<file path="src/rtl/alu_rr_arbiter.sv">
// Round-robin arbiter sharing one ALU between two valid/ready requesters.
// One op is in flight at a time; the result returns on the owner's response channel.
module alu_rr_arbiter #(
    parameter int WIDTH = 4,
    parameter int OPW   = 2
) (
    input  logic             clk,
    input  logic             rst,
    input  logic             req0_valid,
    output logic             req0_ready,
    input  logic [WIDTH-1:0] req0_a,
    input  logic [WIDTH-1:0] req0_b,
    input  logic [OPW-1:0]   req0_op,
    input  logic             req0_cin,
    input  logic             req1_valid,
    output logic             req1_ready,
    input  logic [WIDTH-1:0] req1_a,
    input  logic [WIDTH-1:0] req1_b,
    input  logic [OPW-1:0]   req1_op,
    input  logic             req1_cin,
    output logic [WIDTH-1:0] alu_a,
    output logic [WIDTH-1:0] alu_b,
    output logic [OPW-1:0]   alu_op,
    output logic             alu_cin,
    input  logic [WIDTH-1:0] alu_out,
    output logic             rsp0_valid,
    input  logic             rsp0_ready,
    output logic [WIDTH-1:0] rsp0_data,
    output logic             rsp1_valid,
    input  logic             rsp1_ready,
    output logic [WIDTH-1:0] rsp1_data
);

    typedef enum logic [1:0] {
        ST_IDLE  = 2'd0,
        ST_ISSUE = 2'd1,
        ST_RESP  = 2'd2
    } state_t;

    state_t           state_q, state_d;
    logic             prio_q, prio_d;
    logic             owner_q, owner_d;
    logic [WIDTH-1:0] alu_a_q, alu_a_d;
    logic [WIDTH-1:0] alu_b_q, alu_b_d;
    logic [OPW-1:0]   alu_op_q, alu_op_d;
    logic             alu_cin_q, alu_cin_d;
    logic [WIDTH-1:0] result_q, result_d;

    logic             grant_s;
    logic             hs_s;
    logic             rsp_hs_s;

    // State register
    always_ff @(posedge clk) begin
        if (rst) begin
            state_q <= ST_IDLE;
        end else begin
            state_q <= state_d;
        end
    end

    // Round-robin pick: prio only matters when both requesters contend
    always_comb begin
        grant_s = 1'b0;
        if (req0_valid && req1_valid) begin
            grant_s = prio_q;
        end else if (req1_valid) begin
            grant_s = 1'b1;
        end else begin
            grant_s = 1'b0;
        end
    end

    // Output decode: ready only in IDLE, response valid only for the owner in RESP
    always_comb begin
        req0_ready = 1'b0;
        req1_ready = 1'b0;
        rsp0_valid = 1'b0;
        rsp1_valid = 1'b0;
        rsp0_data  = result_q;
        rsp1_data  = result_q;
        case (state_q)
            ST_IDLE: begin
                req0_ready = req0_valid && !grant_s;
                req1_ready = req1_valid && grant_s;
            end
            ST_RESP: begin
                rsp0_valid = !owner_q;
                rsp1_valid = owner_q;
            end
            default: begin
                req0_ready = 1'b0;
                req1_ready = 1'b0;
            end
        endcase
    end

    assign hs_s     = req0_ready || req1_ready;
    assign rsp_hs_s = (rsp0_valid && rsp0_ready) || (rsp1_valid && rsp1_ready);

    // Next-state logic
    always_comb begin
        state_d = state_q;
        case (state_q)
            ST_IDLE: begin
                if (hs_s) begin
                    state_d = ST_ISSUE;
                end else begin
                    state_d = ST_IDLE;
                end
            end
            ST_ISSUE: begin
                state_d = ST_RESP;
            end
            ST_RESP: begin
                if (rsp_hs_s) begin
                    state_d = ST_IDLE;
                end else begin
                    state_d = ST_RESP;
                end
            end
            default: begin
                state_d = ST_IDLE;
            end
        endcase
    end

    // Datapath next-state: operands load only on an op handshake and otherwise hold
    always_comb begin
        alu_a_d   = alu_a_q;
        alu_b_d   = alu_b_q;
        alu_op_d  = alu_op_q;
        alu_cin_d = alu_cin_q;
        owner_d   = owner_q;
        prio_d    = prio_q;
        result_d  = result_q;
        if (hs_s) begin
            owner_d = grant_s;
            if (grant_s) begin
                alu_a_d   = req1_a;
                alu_b_d   = req1_b;
                alu_op_d  = req1_op;
                alu_cin_d = req1_cin;
            end else begin
                alu_a_d   = req0_a;
                alu_b_d   = req0_b;
                alu_op_d  = req0_op;
                alu_cin_d = req0_cin;
            end
        end else begin
            owner_d = owner_q;
        end
        if (state_q == ST_ISSUE) begin
            result_d = alu_out;
        end else begin
            result_d = result_q;
        end
        // The requester just served yields priority to the other one
        if (rsp_hs_s) begin
            prio_d = !owner_q;
        end else begin
            prio_d = prio_q;
        end
    end

    // Datapath registers
    always_ff @(posedge clk) begin
        if (rst) begin
            alu_a_q   <= {WIDTH{1'b0}};
            alu_b_q   <= {WIDTH{1'b0}};
            alu_op_q  <= {OPW{1'b0}};
            alu_cin_q <= 1'b0;
            owner_q   <= 1'b0;
            prio_q    <= 1'b0;
            result_q  <= {WIDTH{1'b0}};
        end else begin
            alu_a_q   <= alu_a_d;
            alu_b_q   <= alu_b_d;
            alu_op_q  <= alu_op_d;
            alu_cin_q <= alu_cin_d;
            owner_q   <= owner_d;
            prio_q    <= prio_d;
            result_q  <= result_d;
        end
    end

    assign alu_a   = alu_a_q;
    assign alu_b   = alu_b_q;
    assign alu_op  = alu_op_q;
    assign alu_cin = alu_cin_q;

endmodule
</file>
<file path="config.mk">
export PLATFORM = asap7
export DESIGN_NAME = alu_rr_arbiter
export DESIGN_NICKNAME = d
export VERILOG_FILES = /design/src/rtl/alu_rr_arbiter.sv
export SDC_FILE = /design/constraint.sdc
export NUM_CORES = 1
export LEC_CHECK = 0
export BUFFER_PORTS_ARGS = -buffer_cell BUFx4_ASAP7_75t_R
export CORE_ASPECT_RATIO = 2
export CORE_UTILIZATION = 30
export CORNER = BC
export CTS_BUF_LIST = BUFx2_ASAP7_75t_R
export CTS_CLUSTER_SIZE = 8
export DETAILED_ROUTE_END_ITERATION = 16
export PLACE_DENSITY_LB_ADDON = 0.25
export SLEW_MARGIN = 20
export SYNTH_ARGS = -nofsm -noshare
export SYNTH_HDL_FRONTEND = slang
export SYNTH_SLANG_ARGS = --single-unit
</file>
<file path="constraint.sdc">
# times in ps, capacitances in fF
create_clock -name clk -period 145 [get_ports clk]
set_input_delay 14.5 -clock clk [delete_from_list [all_inputs] [get_ports clk]]
set_output_delay 14.5 -clock clk [all_outputs]
set_load 2 [all_outputs]
</file>
==> results of run 1 <==
cell type report:
type                    count  area (sq um)
clock buffers               4        0.2916
fillers                   254         22.80
inverters                  21        0.9623
multi-input cells          62         6.911
flip-flops and latches     19         5.570
well taps                  70         2.041
repair buffers             66         6.838
layer usage:
layer / up-vias / global-route usage, % / part of all wire (%)
M7: - / 0 / 0
M6: 0 / 0 / 0
M5: 0 / 3.006 / 6.4
M4: 27 / 1.767 / 6.7
M3: 81 / 12.79 / 55
M2: 610 / 9.182 / 32
M1: 506 / - / -
power by group:
group          total (mW)  switching (mW)  leakage, nW  internal (mW)
Clock              0.0973          0.0604        0.174         0.0370
Combinational       0.256           0.103         10.5          0.153
Sequential          0.245         0.00981         3.14          0.236
flip-flops by register name, indices dropped and copies added, names as in the netlist:
register and cells:
alu_a 4, alu_b 4, alu_cin 1, alu_op 2, owner_q 1, prio_q 1
rsp0_data 4, state_q 2
repair_timing:
action	in CTS	in global routing
setup buffers	6	0
hold endpoints to repair	2	0
pin swaps	4	0
hold buffers	1	0
resized for setup	18	0
setup endpoints to repair	16	15
gates cloned	1	0
cell usage in the layout, fill, tap and decap left out, drive strengths merged:
cell type,synthesis,layout
AO221,11,11
DFFHQN,19,19
AO21,6,6
NOR2,2,2
OA21,2,2
AOI21,1,1
OAI21,2,2
INV,21,21
OA211,17,17
AND3,4,4
NAND2,5,5
BUF,11,70
AND2,12,12
worst max-delay path by stage:
stage	from	end	slack [ps]	cells after the start
floorplan	state_q[0]	alu_a[3]	-6	5
global placement	state_q[0]	alu_b[2]	-12	4
detailed placement	state_q[0]	alu_b[2]	-14	4
CTS	prio_q	req1_ready	-19	4
global route	prio_q	req1_ready	-24	4
finish	prio_q	req1_ready	-20	4
worst reg2reg max path, delay by kind of cell (launching register included):
kind	cells	stage delay (ps)
flip-flops	1	46
buffers and inverters	3	44
AO/OA/AOI/OAI	2	38
AND/OR/NAND/NOR	1	21
cell families after synthesis:
family	after synthesis	share of synthesized area (%)
compound gates	39	32.99
buf+inv	32	13.20
flops	19	39.18
simple gates	23	14.64
==> qor.yml, run 1 <==
logic_synthesis:
  synth.most_common_cell: "INVx1"
  ys_seq_area_share_pct: 39.18
  ys.flop_type: "DFFHQNx1"
  syn_inst: 113
  postSynthRegisterBits: 19
  avgSynthCellArea_sq_um: 0.1252
  synthesis.area_sq_um: 14.14
  synth.top_cell.area_share_pct: 39.18
  synth.area.top_cells: "DFFHQNx1, OA211x2, AO221x1, AND2x2, INVx1"
  yosys_warnings: 1
  synthArstFlopShare_pct: 0
  synth_top_area_cell: "DFFHQNx1"
  synth_nets: 145
  synth_cell_types: 15
  synth_commonest_cells: "INVx1, DFFHQNx1, OA211x2"
clock_tree:
  cts_sinks: 19
  tritoncts: "done"
  h-tree-depth: 1
  max-clock-path-buffers: 2
  cts-root-buf: "BUFx2"
  clkTransAtPathRegs_ps: 24
  cts_buffers: 3
  insertion_delay_ps: 33
layout:
  instances_no_fill: 242
  final_design_area_no_fill_sq_um: 22.61
  drive_gt1_share_pct: 62.21
  antenna_cells: 0
  syn_to_final_growth_pct: 59.89
  final_nets: 205
  utilization_pct: 49.79
global_routing:
  grt_usage_pct: 5.546
  grt_pass1_wl_um: 581
  overflow: 0
  grt_max_degree: 18
  grt_pass1_vias: 1311
timing:
  worst_slew_pin_slew_ps: 64.27
  rsz0062_at_grt: "true"
  holdWs_ps: 3.824
  setup_tns_ps: -152.5
  setup_viol: 15
  slew_headroom_pct: 79.92
  setup_ws_ps: -19.70
  max_freq_ghz: 6.072
  finalHoldViolCount: 0
  skew_ps: 2.702
  fin_crit_sh_pct: 113.6
  final-max-slew-violation-count: 0
  fin_crit_ps: 164.7
die:
  row_count: 35
  dieArea_sq_um: 80.25
  initial_core_util_pct: 31.14
  io_pins: 55
  die_w_um: 6.854
  core_sq_um: 45.42
  die_y_um: 11.71
worst_setup_path:
  worst_path_most_repeated_cell: "BUFx6f"
  crit_family: "flip-flops"
  crit_type: "register to primary output"
  cp_max_fo: 3
  rr_endpoint: "alu_b[1]"
  crit_path_top_delay_cell: "DFFHQNx1"
  worstRegToRegCells: 6
  path_cells: "NAND2x1, BUFx6f, AND3x4, BUFx6f"
  ff2ff_setup_slack_ps: -12
  crit_path_end_kind: "primary output"
  arrival_ps: 150
  worst-path-buf-inv: 2
  r2r_start: "prio_q"
  slowest_delay_ps: 46
  start_kind: "register"
  crit_required_ps: 131
outcome:
  violations: "negative setup slack"
  status: "finished with violations"
placed_design:
  io_buffers: 54
  hpwl_um: 289.9
  place_inst: 230
  place_congestion: 0.5028
  post-place-ws_ps: -14.09
  dpl_cell_area_sq_um: 21.11
hold_path:
  hold_class: "input pin to register"
  worst_hold_path.endpoint: "state_q[1]"
  min_path_cells: 3
  holdCritStartpoint: "rst"
power:
  powerDensity_mw_per_mm2: 26470
  leakage_nw: 13.77
  ir_worst_vdd_mv: 8.322
  power_uw: 598.7
routing:
  routed_wl_um: 345
  wl_m2_um: 109
  drtPass1Iterations: 4
  first_iter_violations: 44
  viasPerCell: 5.058
  antenna_left: 0
  route.m3.wl_um: 189
  vias: 1224
  wl_per_cell_um: 1.426
  m4_length_um: 23
  drcViolationCount: 0
flow_run:
  maxCapViolations: 0
No activity file was read; power rests on OpenSTA's default activity.
==> run 2, diff against run 1 <==
--- a/config.mk
+++ b/config.mk
@@ -6,7 +6,6 @@
 export NUM_CORES = 1
 export LEC_CHECK = 0
 export BUFFER_PORTS_ARGS = -buffer_cell BUFx4_ASAP7_75t_R
-export CORE_ASPECT_RATIO = 2
 export CORE_UTILIZATION = 30
 export CORNER = BC
 export CTS_BUF_LIST = BUFx2_ASAP7_75t_R
==> run 2 against run 1 <==
  * The flow still finishes with violations (negative setup slack)
  * Clock power is 0.4% higher
  * Sequential share of layout area is 0.64 points higher
  * Routed wire length is 1.2% lower
  * Cell count is 7.9% lower
  * Critical path type unchanged
  * Hold slack worse by 0.50 ps
  * Largest power group unchanged
  * Via count is 0.41% higher
  * First-iteration DRC count is 39% lower
  * Count of clock-buffer cells in the layout stayed put
  * Critical path depth stayed put
  * Clock skew is 0.47 ps lower
  * Sequential cell count stayed put
==> qor.yml, run 2 (synthesis gave the netlist of run 1 again) <==
power:
  seqPwrFrac_pct: 40.8  # -0.2 points
  leakage_nw: 13.89  # +0.83%
  p_clk_share_pct: 16.3  # about the same
  p_comb_share_pct: 42.9  # +0.2 points
  internal-power_uw: 426.7  # +0.26%
  power_uw: 599.5  # +0.13%
  p_sw_uw: 172.8  # -0.19%
  ir_worst_vdd_mv: 5.219  # -37%
  powerDensity_mw_per_mm2: 27190  # +2.7%
  sw_frac_of_total_pct: 28.82  # -0.094 points
routing:
  wl_per_cell_um: 1.529  # +7.3%
  first_iter_violations: 27  # -39%
  antenna_left: 0  # unchanged
  viasPerCell: 5.511  # +9.0%
  drcViolationCount: 0  # unchanged
  route.m3.wl_um: 154  # -19%
  top_layer_used: "M5"
  wl_m2_um: 120  # +10%
  routed_wl_um: 341  # -1.2%
  vias: 1229  # +0.41%
  drtPass1Iterations: 4  # unchanged
  m4_length_um: 30  # +30%
placed_design:
  post-place-ws_ps: -14.74  # -0.6518 ps
  io_buffers: 54  # unchanged
  hpwl_um: 268.3  # -7.5%
  place_congestion: 0.5003  # -0.50%
worst_setup_path:
  slowest_delay_ps: 43  # -3 ps
  worst_path_most_repeated_cell: "BUFx6f"
  cp_max_fo: 2  # -1
  r2r_start: "state_q[0]"
  crit_required_ps: 131  # about the same
  crit_path_end_kind: "primary output"
  start_kind: "register"
  crit_type: "register to primary output"
  critPathLaunch: "prio_q"
  path_cells: "NAND2x1, BUFx6f, AND3x4, BUFx6f"
  crit_path_top_delay_cell: "DFFHQNx1"
  arrival_ps: 144  # -6 ps
die:
  die_y_um: 8.866  # -24%
  die_w_um: 8.866  # +29%
  core_sq_um: 45.93  # +1.1%
  initial_core_util_pct: 30.79  # -0.35 points
  row_count: 25  # -29%
  dieArea_sq_um: 78.61  # -2.0%
  io_pins: 55  # unchanged
outcome:
  violations: "negative setup slack"
  status: "finished with violations"
clock_tree:
  insertion_delay_ps: 33  # about the same
  cts-root-buf: "BUFx2"
  h-tree-depth: 1  # unchanged
  clkTransAtPathRegs_ps: 23  # about the same
  cts_buffers: 3  # unchanged
  cts_sinks: 19  # unchanged
  max-clock-path-buffers: 2  # unchanged
  tritoncts: "done"
layout:
  layout_commonest_cell: "BUFx4"
  antenna_cells: 0  # unchanged
  layout_common_cells: "BUFx4, INVx1, OA211x2, DFFHQNx1"
  syn_to_final_growth_pct: 55.87
  drive_gt1_share_pct: 62.43  # +0.22 points
  final_nets: 206  # +0.49%
  utilization_pct: 48.00  # -1.8 points
global_routing:
  overflow: 0  # unchanged
  grt_max_degree: 18  # unchanged
  grt_pass1_wl_um: 544  # -6.4%
  grt_usage_pct: 5.465  # -0.081 points
  grt_pass1_vias: 1289  # -1.7%
hold_path:
  holdCritStartpoint: "rst"
  hold_class: "input pin to register"
timing:
  setup_ws_ps: -13.26  # +6.446 ps
  rsz0062_at_grt: "true"
  setup_tns_ps: -29.61  # +122.9 ps
  max_freq_ghz: 6.319  # +4.1%
  final-max-slew-violation-count: 0  # unchanged
  finalHoldViolCount: 0  # unchanged
  worst_slew_pin_slew_ps: 65.05  # +0.7815 ps
  fin_crit_sh_pct: 109.1  # -4.4 points
  skew_ps: 2.235  # -0.4673 ps
  fin_crit_ps: 158.3  # -6.446 ps
  setup_viol: 4  # -11
  slew_headroom_pct: 79.67  # -0.24 points
flow_run:
  maxCapViolations: 0  # unchanged
## run 2: cell types whose count changed in the layout (fill, tap and decap cells not counted)
cell / previous run / this run
BUFx3: 7 / 10
BUFx4f: 4 / 3
BUFx6f: 4 / 3
INVx2: 1 / 0
INVx3: 1 / 2
## run 2: power by group through the flow
stage / Clock (mW) / Combinational (mW) / Sequential (mW)
after floorplan: 0 / 0.146 / 0.254
after global placement: 0 / 0.230 / 0.254
after detailed placement: 0 / 0.231 / 0.254
after CTS: 0.0994 / 0.258 / 0.245
after global routing: 0.105 / 0.268 / 0.246
final: 0.0977 / 0.257 / 0.244
## run 2: per-layer routing
layer / vias up / GRT usage [%]
M1: 508 / -
M2: 600 / 10.55
M3: 86 / 10.78
M4: 35 / 2.008
M5: 0 / 3.433
M6: 0 / 0
M7: - / 0
## run 2: path summary, 6_finish.rpt
| check | end | slack (ps) | depth (start not counted) |
|---|---|---|---|
| setup reg to reg | alu_op[0] | 3 | 4 |
| hold / removal | prio_q | 3 | 3 |
| setup / recovery | req1_ready | -13 | 4 |
| hold reg to reg | alu_cin | 52 | 2 |
## run 2: cell type report
class | count | area (sq um)
clock buffer | 4 | 0.2916
inverter | 21 | 0.9769
multi-input combinational | 62 | 6.911
timing repair buffer | 67 | 6.838
tap | 50 | 1.458
sequential | 19 | 5.570
fill | 238 | 23.88
## run 2: through the flow
stage	std cells	hold WS, ps	cell area [sq um]
floorplan	113	10.83	14.16
global placement	210	30.23	20.53
finish	223	3.325	22.05
CTS	223	3.211	22.03
global route	223	2.882	22.05
detailed placement	210	30.04	20.53
## run 2: timing repair
item                                   4_1_cts  5_1_grt
setup buffers                                8        0
gates resized for setup                     14        1
pin swaps                                    4        2
setup endpoints to repair                   16       16
hold buffers                                 1        0
endpoints found under the hold margin        2        0
## run 2: worst max-delay path, delay by kind of cell, from the launching register on
kind / cells / cell delay, ps
flip-flops: 1 / 43
AND/OR/NAND/NOR: 2 / 39
buffers and inverters: 2 / 28
==> run 3, diff against run 2 <==
--- a/config.mk
+++ b/config.mk
@@ -6,13 +6,15 @@
 export NUM_CORES = 1
 export LEC_CHECK = 0
 export BUFFER_PORTS_ARGS = -buffer_cell BUFx4_ASAP7_75t_R
-export CORE_UTILIZATION = 30
+export CELL_PAD_IN_SITES_DETAIL_PLACEMENT = 0
+export CELL_PAD_IN_SITES_GLOBAL_PLACEMENT = 1
+export CORE_UTILIZATION = 32
 export CORNER = BC
 export CTS_BUF_LIST = BUFx2_ASAP7_75t_R
 export CTS_CLUSTER_SIZE = 8
 export DETAILED_ROUTE_END_ITERATION = 16
 export PLACE_DENSITY_LB_ADDON = 0.25
-export SLEW_MARGIN = 20
+export SLEW_MARGIN = 10
 export SYNTH_ARGS = -nofsm -noshare
 export SYNTH_HDL_FRONTEND = slang
 export SYNTH_SLANG_ARGS = --single-unit
==> run 3 against run 2 <==
  * The flow still finishes with violations (negative setup slack)
  * Hold slack improved by 0.67 ps
  * Clock power decreased by 2.5%
  * Utilization increased by 3.5 points
  * Clock skew decreased by 0.11 ps
  * Critical path depth unchanged
  * Setup slack got worse by 0.44 ps
  * Sequential power about the same
  * Die area decreased by 4.9%
  * Global-route usage increased by 0.21 points
  * Count of clock-buffer cells in the layout unchanged
  * Critical endpoint unchanged
  * Largest cell class unchanged
  * Largest power group unchanged
==> qor.yml, run 3 (synthesis gave the netlist of run 1 again) <==
die:
  initial_core_util_pct: 33.13  # +2.3 points
  dieArea_sq_um: 74.77  # -4.9%
  core_sq_um: 42.69  # -7.0%
  die_y_um: 8.647  # -2.5%
  die_w_um: 8.647  # -2.5%
  row_count: 24  # -4.0%
  io_pins: 55  # unchanged
global_routing:
  grt_pass1_vias: 1292  # +0.23%
  grt_pass1_wl_um: 556  # +2.2%
  overflow: 0  # unchanged
  grt_max_degree: 18  # unchanged
  grt_usage_pct: 5.676  # +0.21 points
layout:
  final_nets: 206  # unchanged
  antenna_cells: 0  # unchanged
  final_design_area_no_fill_sq_um: 21.99  # -0.26%
  layout_common_cells: "BUFx4, INVx1, OA211x2, DFFHQNx1"
  syn_to_final_growth_pct: 55.46
  layout_commonest_cell: "BUFx4"
  drive_gt1_share_pct: 62.43  # unchanged
timing:
  worst_slew_pin_slew_ps: 64.41  # -0.6409 ps
  fin_crit_sh_pct: 109.4  # +0.31 points
  max_freq_ghz: 6.301  # -0.28%
  final-max-slew-violation-count: 0  # unchanged
  rsz0062_at_grt: "true"
  slew_headroom_pct: 79.87  # +0.20 points
  holdWs_ps: 3.998  # +0.6727 ps
  setup_ws_ps: -13.70  # -0.4433 ps
  finalHoldViolCount: 0  # unchanged
  fin_crit_ps: 158.7  # +0.4433 ps
  setup_viol: 4  # unchanged
  skew_ps: 2.122  # -0.1124 ps
  setup_tns_ps: -29.69  # -0.07880 ps
worst_setup_path:
  cp-endpoint: "req1_ready"
  r2r_start: "prio_q"
  path_cells: "NAND2x1, BUFx6f, AND3x4, BUFx6f"
  crit_path_top_delay_cell: "DFFHQNx1"
  critPathLaunch: "prio_q"
  arrival_ps: 144  # about the same
  ff2ff_setup_slack_ps: 3  # about the same
  crit_path_end_kind: "primary output"
  slowest_delay_ps: 43  # about the same
  worst_path_most_repeated_cell: "BUFx6f"
  rr_endpoint: "alu_b[0]"
  crit_type: "register to primary output"
  start_kind: "register"
  worstRegToRegCells: 5  # +1
  crit_required_ps: 131  # about the same
  cp_max_fo: 2  # unchanged
placed_design:
  io_buffers: 54  # unchanged
  dpl_cell_area_sq_um: 20.47  # -0.28%
  place_congestion: 0.4910  # -1.9%
  hpwl_um: 265.9  # -0.89%
  post-place-ws_ps: -15.27  # -0.5232 ps
clock_tree:
  cts_buffers: 3  # unchanged
  h-tree-depth: 1  # unchanged
  max-clock-path-buffers: 2  # unchanged
  cts-root-buf: "BUFx2"
  tritoncts: "done"
  cts_sinks: 19  # unchanged
  clkTransAtPathRegs_ps: 23  # about the same
  insertion_delay_ps: 33  # about the same
routing:
  viasPerCell: 5.566  # +0.99%
  wl_m2_um: 116  # -3.3%
  m4_length_um: 33  # +10%
  drtPass1Iterations: 4  # unchanged
  antenna_left: 0  # unchanged
  drcViolationCount: 0  # unchanged
  first_iter_violations: 33  # +22%
  route.m3.wl_um: 147  # -4.5%
  wl_per_cell_um: 1.462  # -4.4%
  routed_wl_um: 323  # -5.3%
  vias: 1230  # +0.081%
outcome:
  status: "finished with violations"
  violations: "negative setup slack"
hold_path:
  hold_class: "input pin to register"
power:
  power_uw: 596.9  # -0.43%
  ir_worst_vdd_mv: 6.113  # +17%
  powerDensity_mw_per_mm2: 27150  # -0.16%
  leakage_nw: 13.88  # about the same
flow_run:
  maxCapViolations: 0  # unchanged
==> run 3: cell counts in the layout (fill, tap and decap cells not counted) <==
No cell type changed its count.
==> run 3: area by class of cell <==
class	instances	area, sq um
clock buffers	4	0.2916
fillers	243	20.70
repair buffers	67	6.838
flip-flops and latches	19	5.570
multi-input cells	62	6.911
well taps	48	1.400
inverters	21	0.9769
==> run 3: power by group <==
| part | total (mW) | switching, mW | leakage (nW) | internal (mW) |
|---|---|---|---|---|
| clock network | 0.0953 | 0.0584 | 0.174 | 0.0369 |
| logic | 0.256 | 0.102 | 10.6 | 0.154 |
| registers | 0.245 | 0.00961 | 3.14 | 0.236 |
| total | 0.597 | 0.170 | 13.9 | 0.427 |
==> run 3: how the worst min path moves through the flow <==
stage / from / end / slack, ps / depth (start not counted)
6_report: rst / state_q[1] / 4 / 3
5_1_grt: alu_out[3] / rsp0_data[3] / 3 / 2
4_1_cts: rst / state_q[1] / 4 / 3
3_5_place_dp: rst / state_q[1] / 30 / 2
3_3_place_gp: rst / prio_q / 30 / 2
2_1_floorplan: rst / state_q[1] / 11 / 1
==> run 3: critical path: cells and delay by family, from the launching register on <==
kind / cells / cell delay [ps]
DFF: 1 / 43
and+or+nand+nor: 2 / 39
buffers and inverters: 2 / 28
==> run 3: layer usage <==
metal / global-route usage [%] / part of all wire [%]
M7: 0 / 0
M5: 2.908 / 7.7
M6: 0 / 0
M2: 11.07 / 36
M4: 2.559 / 10
M3: 11.20 / 46
==> run 3: repair_timing <==
item / CTS / global route
endpoints found under the setup margin: 16 / 15
pin swaps: 3 / 0
setup buffers: 8 / 0
endpoints found under the hold margin: 2 / 0
hold buffers: 1 / 0
resized for setup: 14 / 1
==> run 3: stage by stage <==
step / std cells / utilization (%)
after floorplan: 113 / -
after global placement: 208 / 47.95
after detailed placement: 208 / 47.95
after CTS: 221 / 51.47
after global routing: 221 / 51.50
final: 221 / 51.50
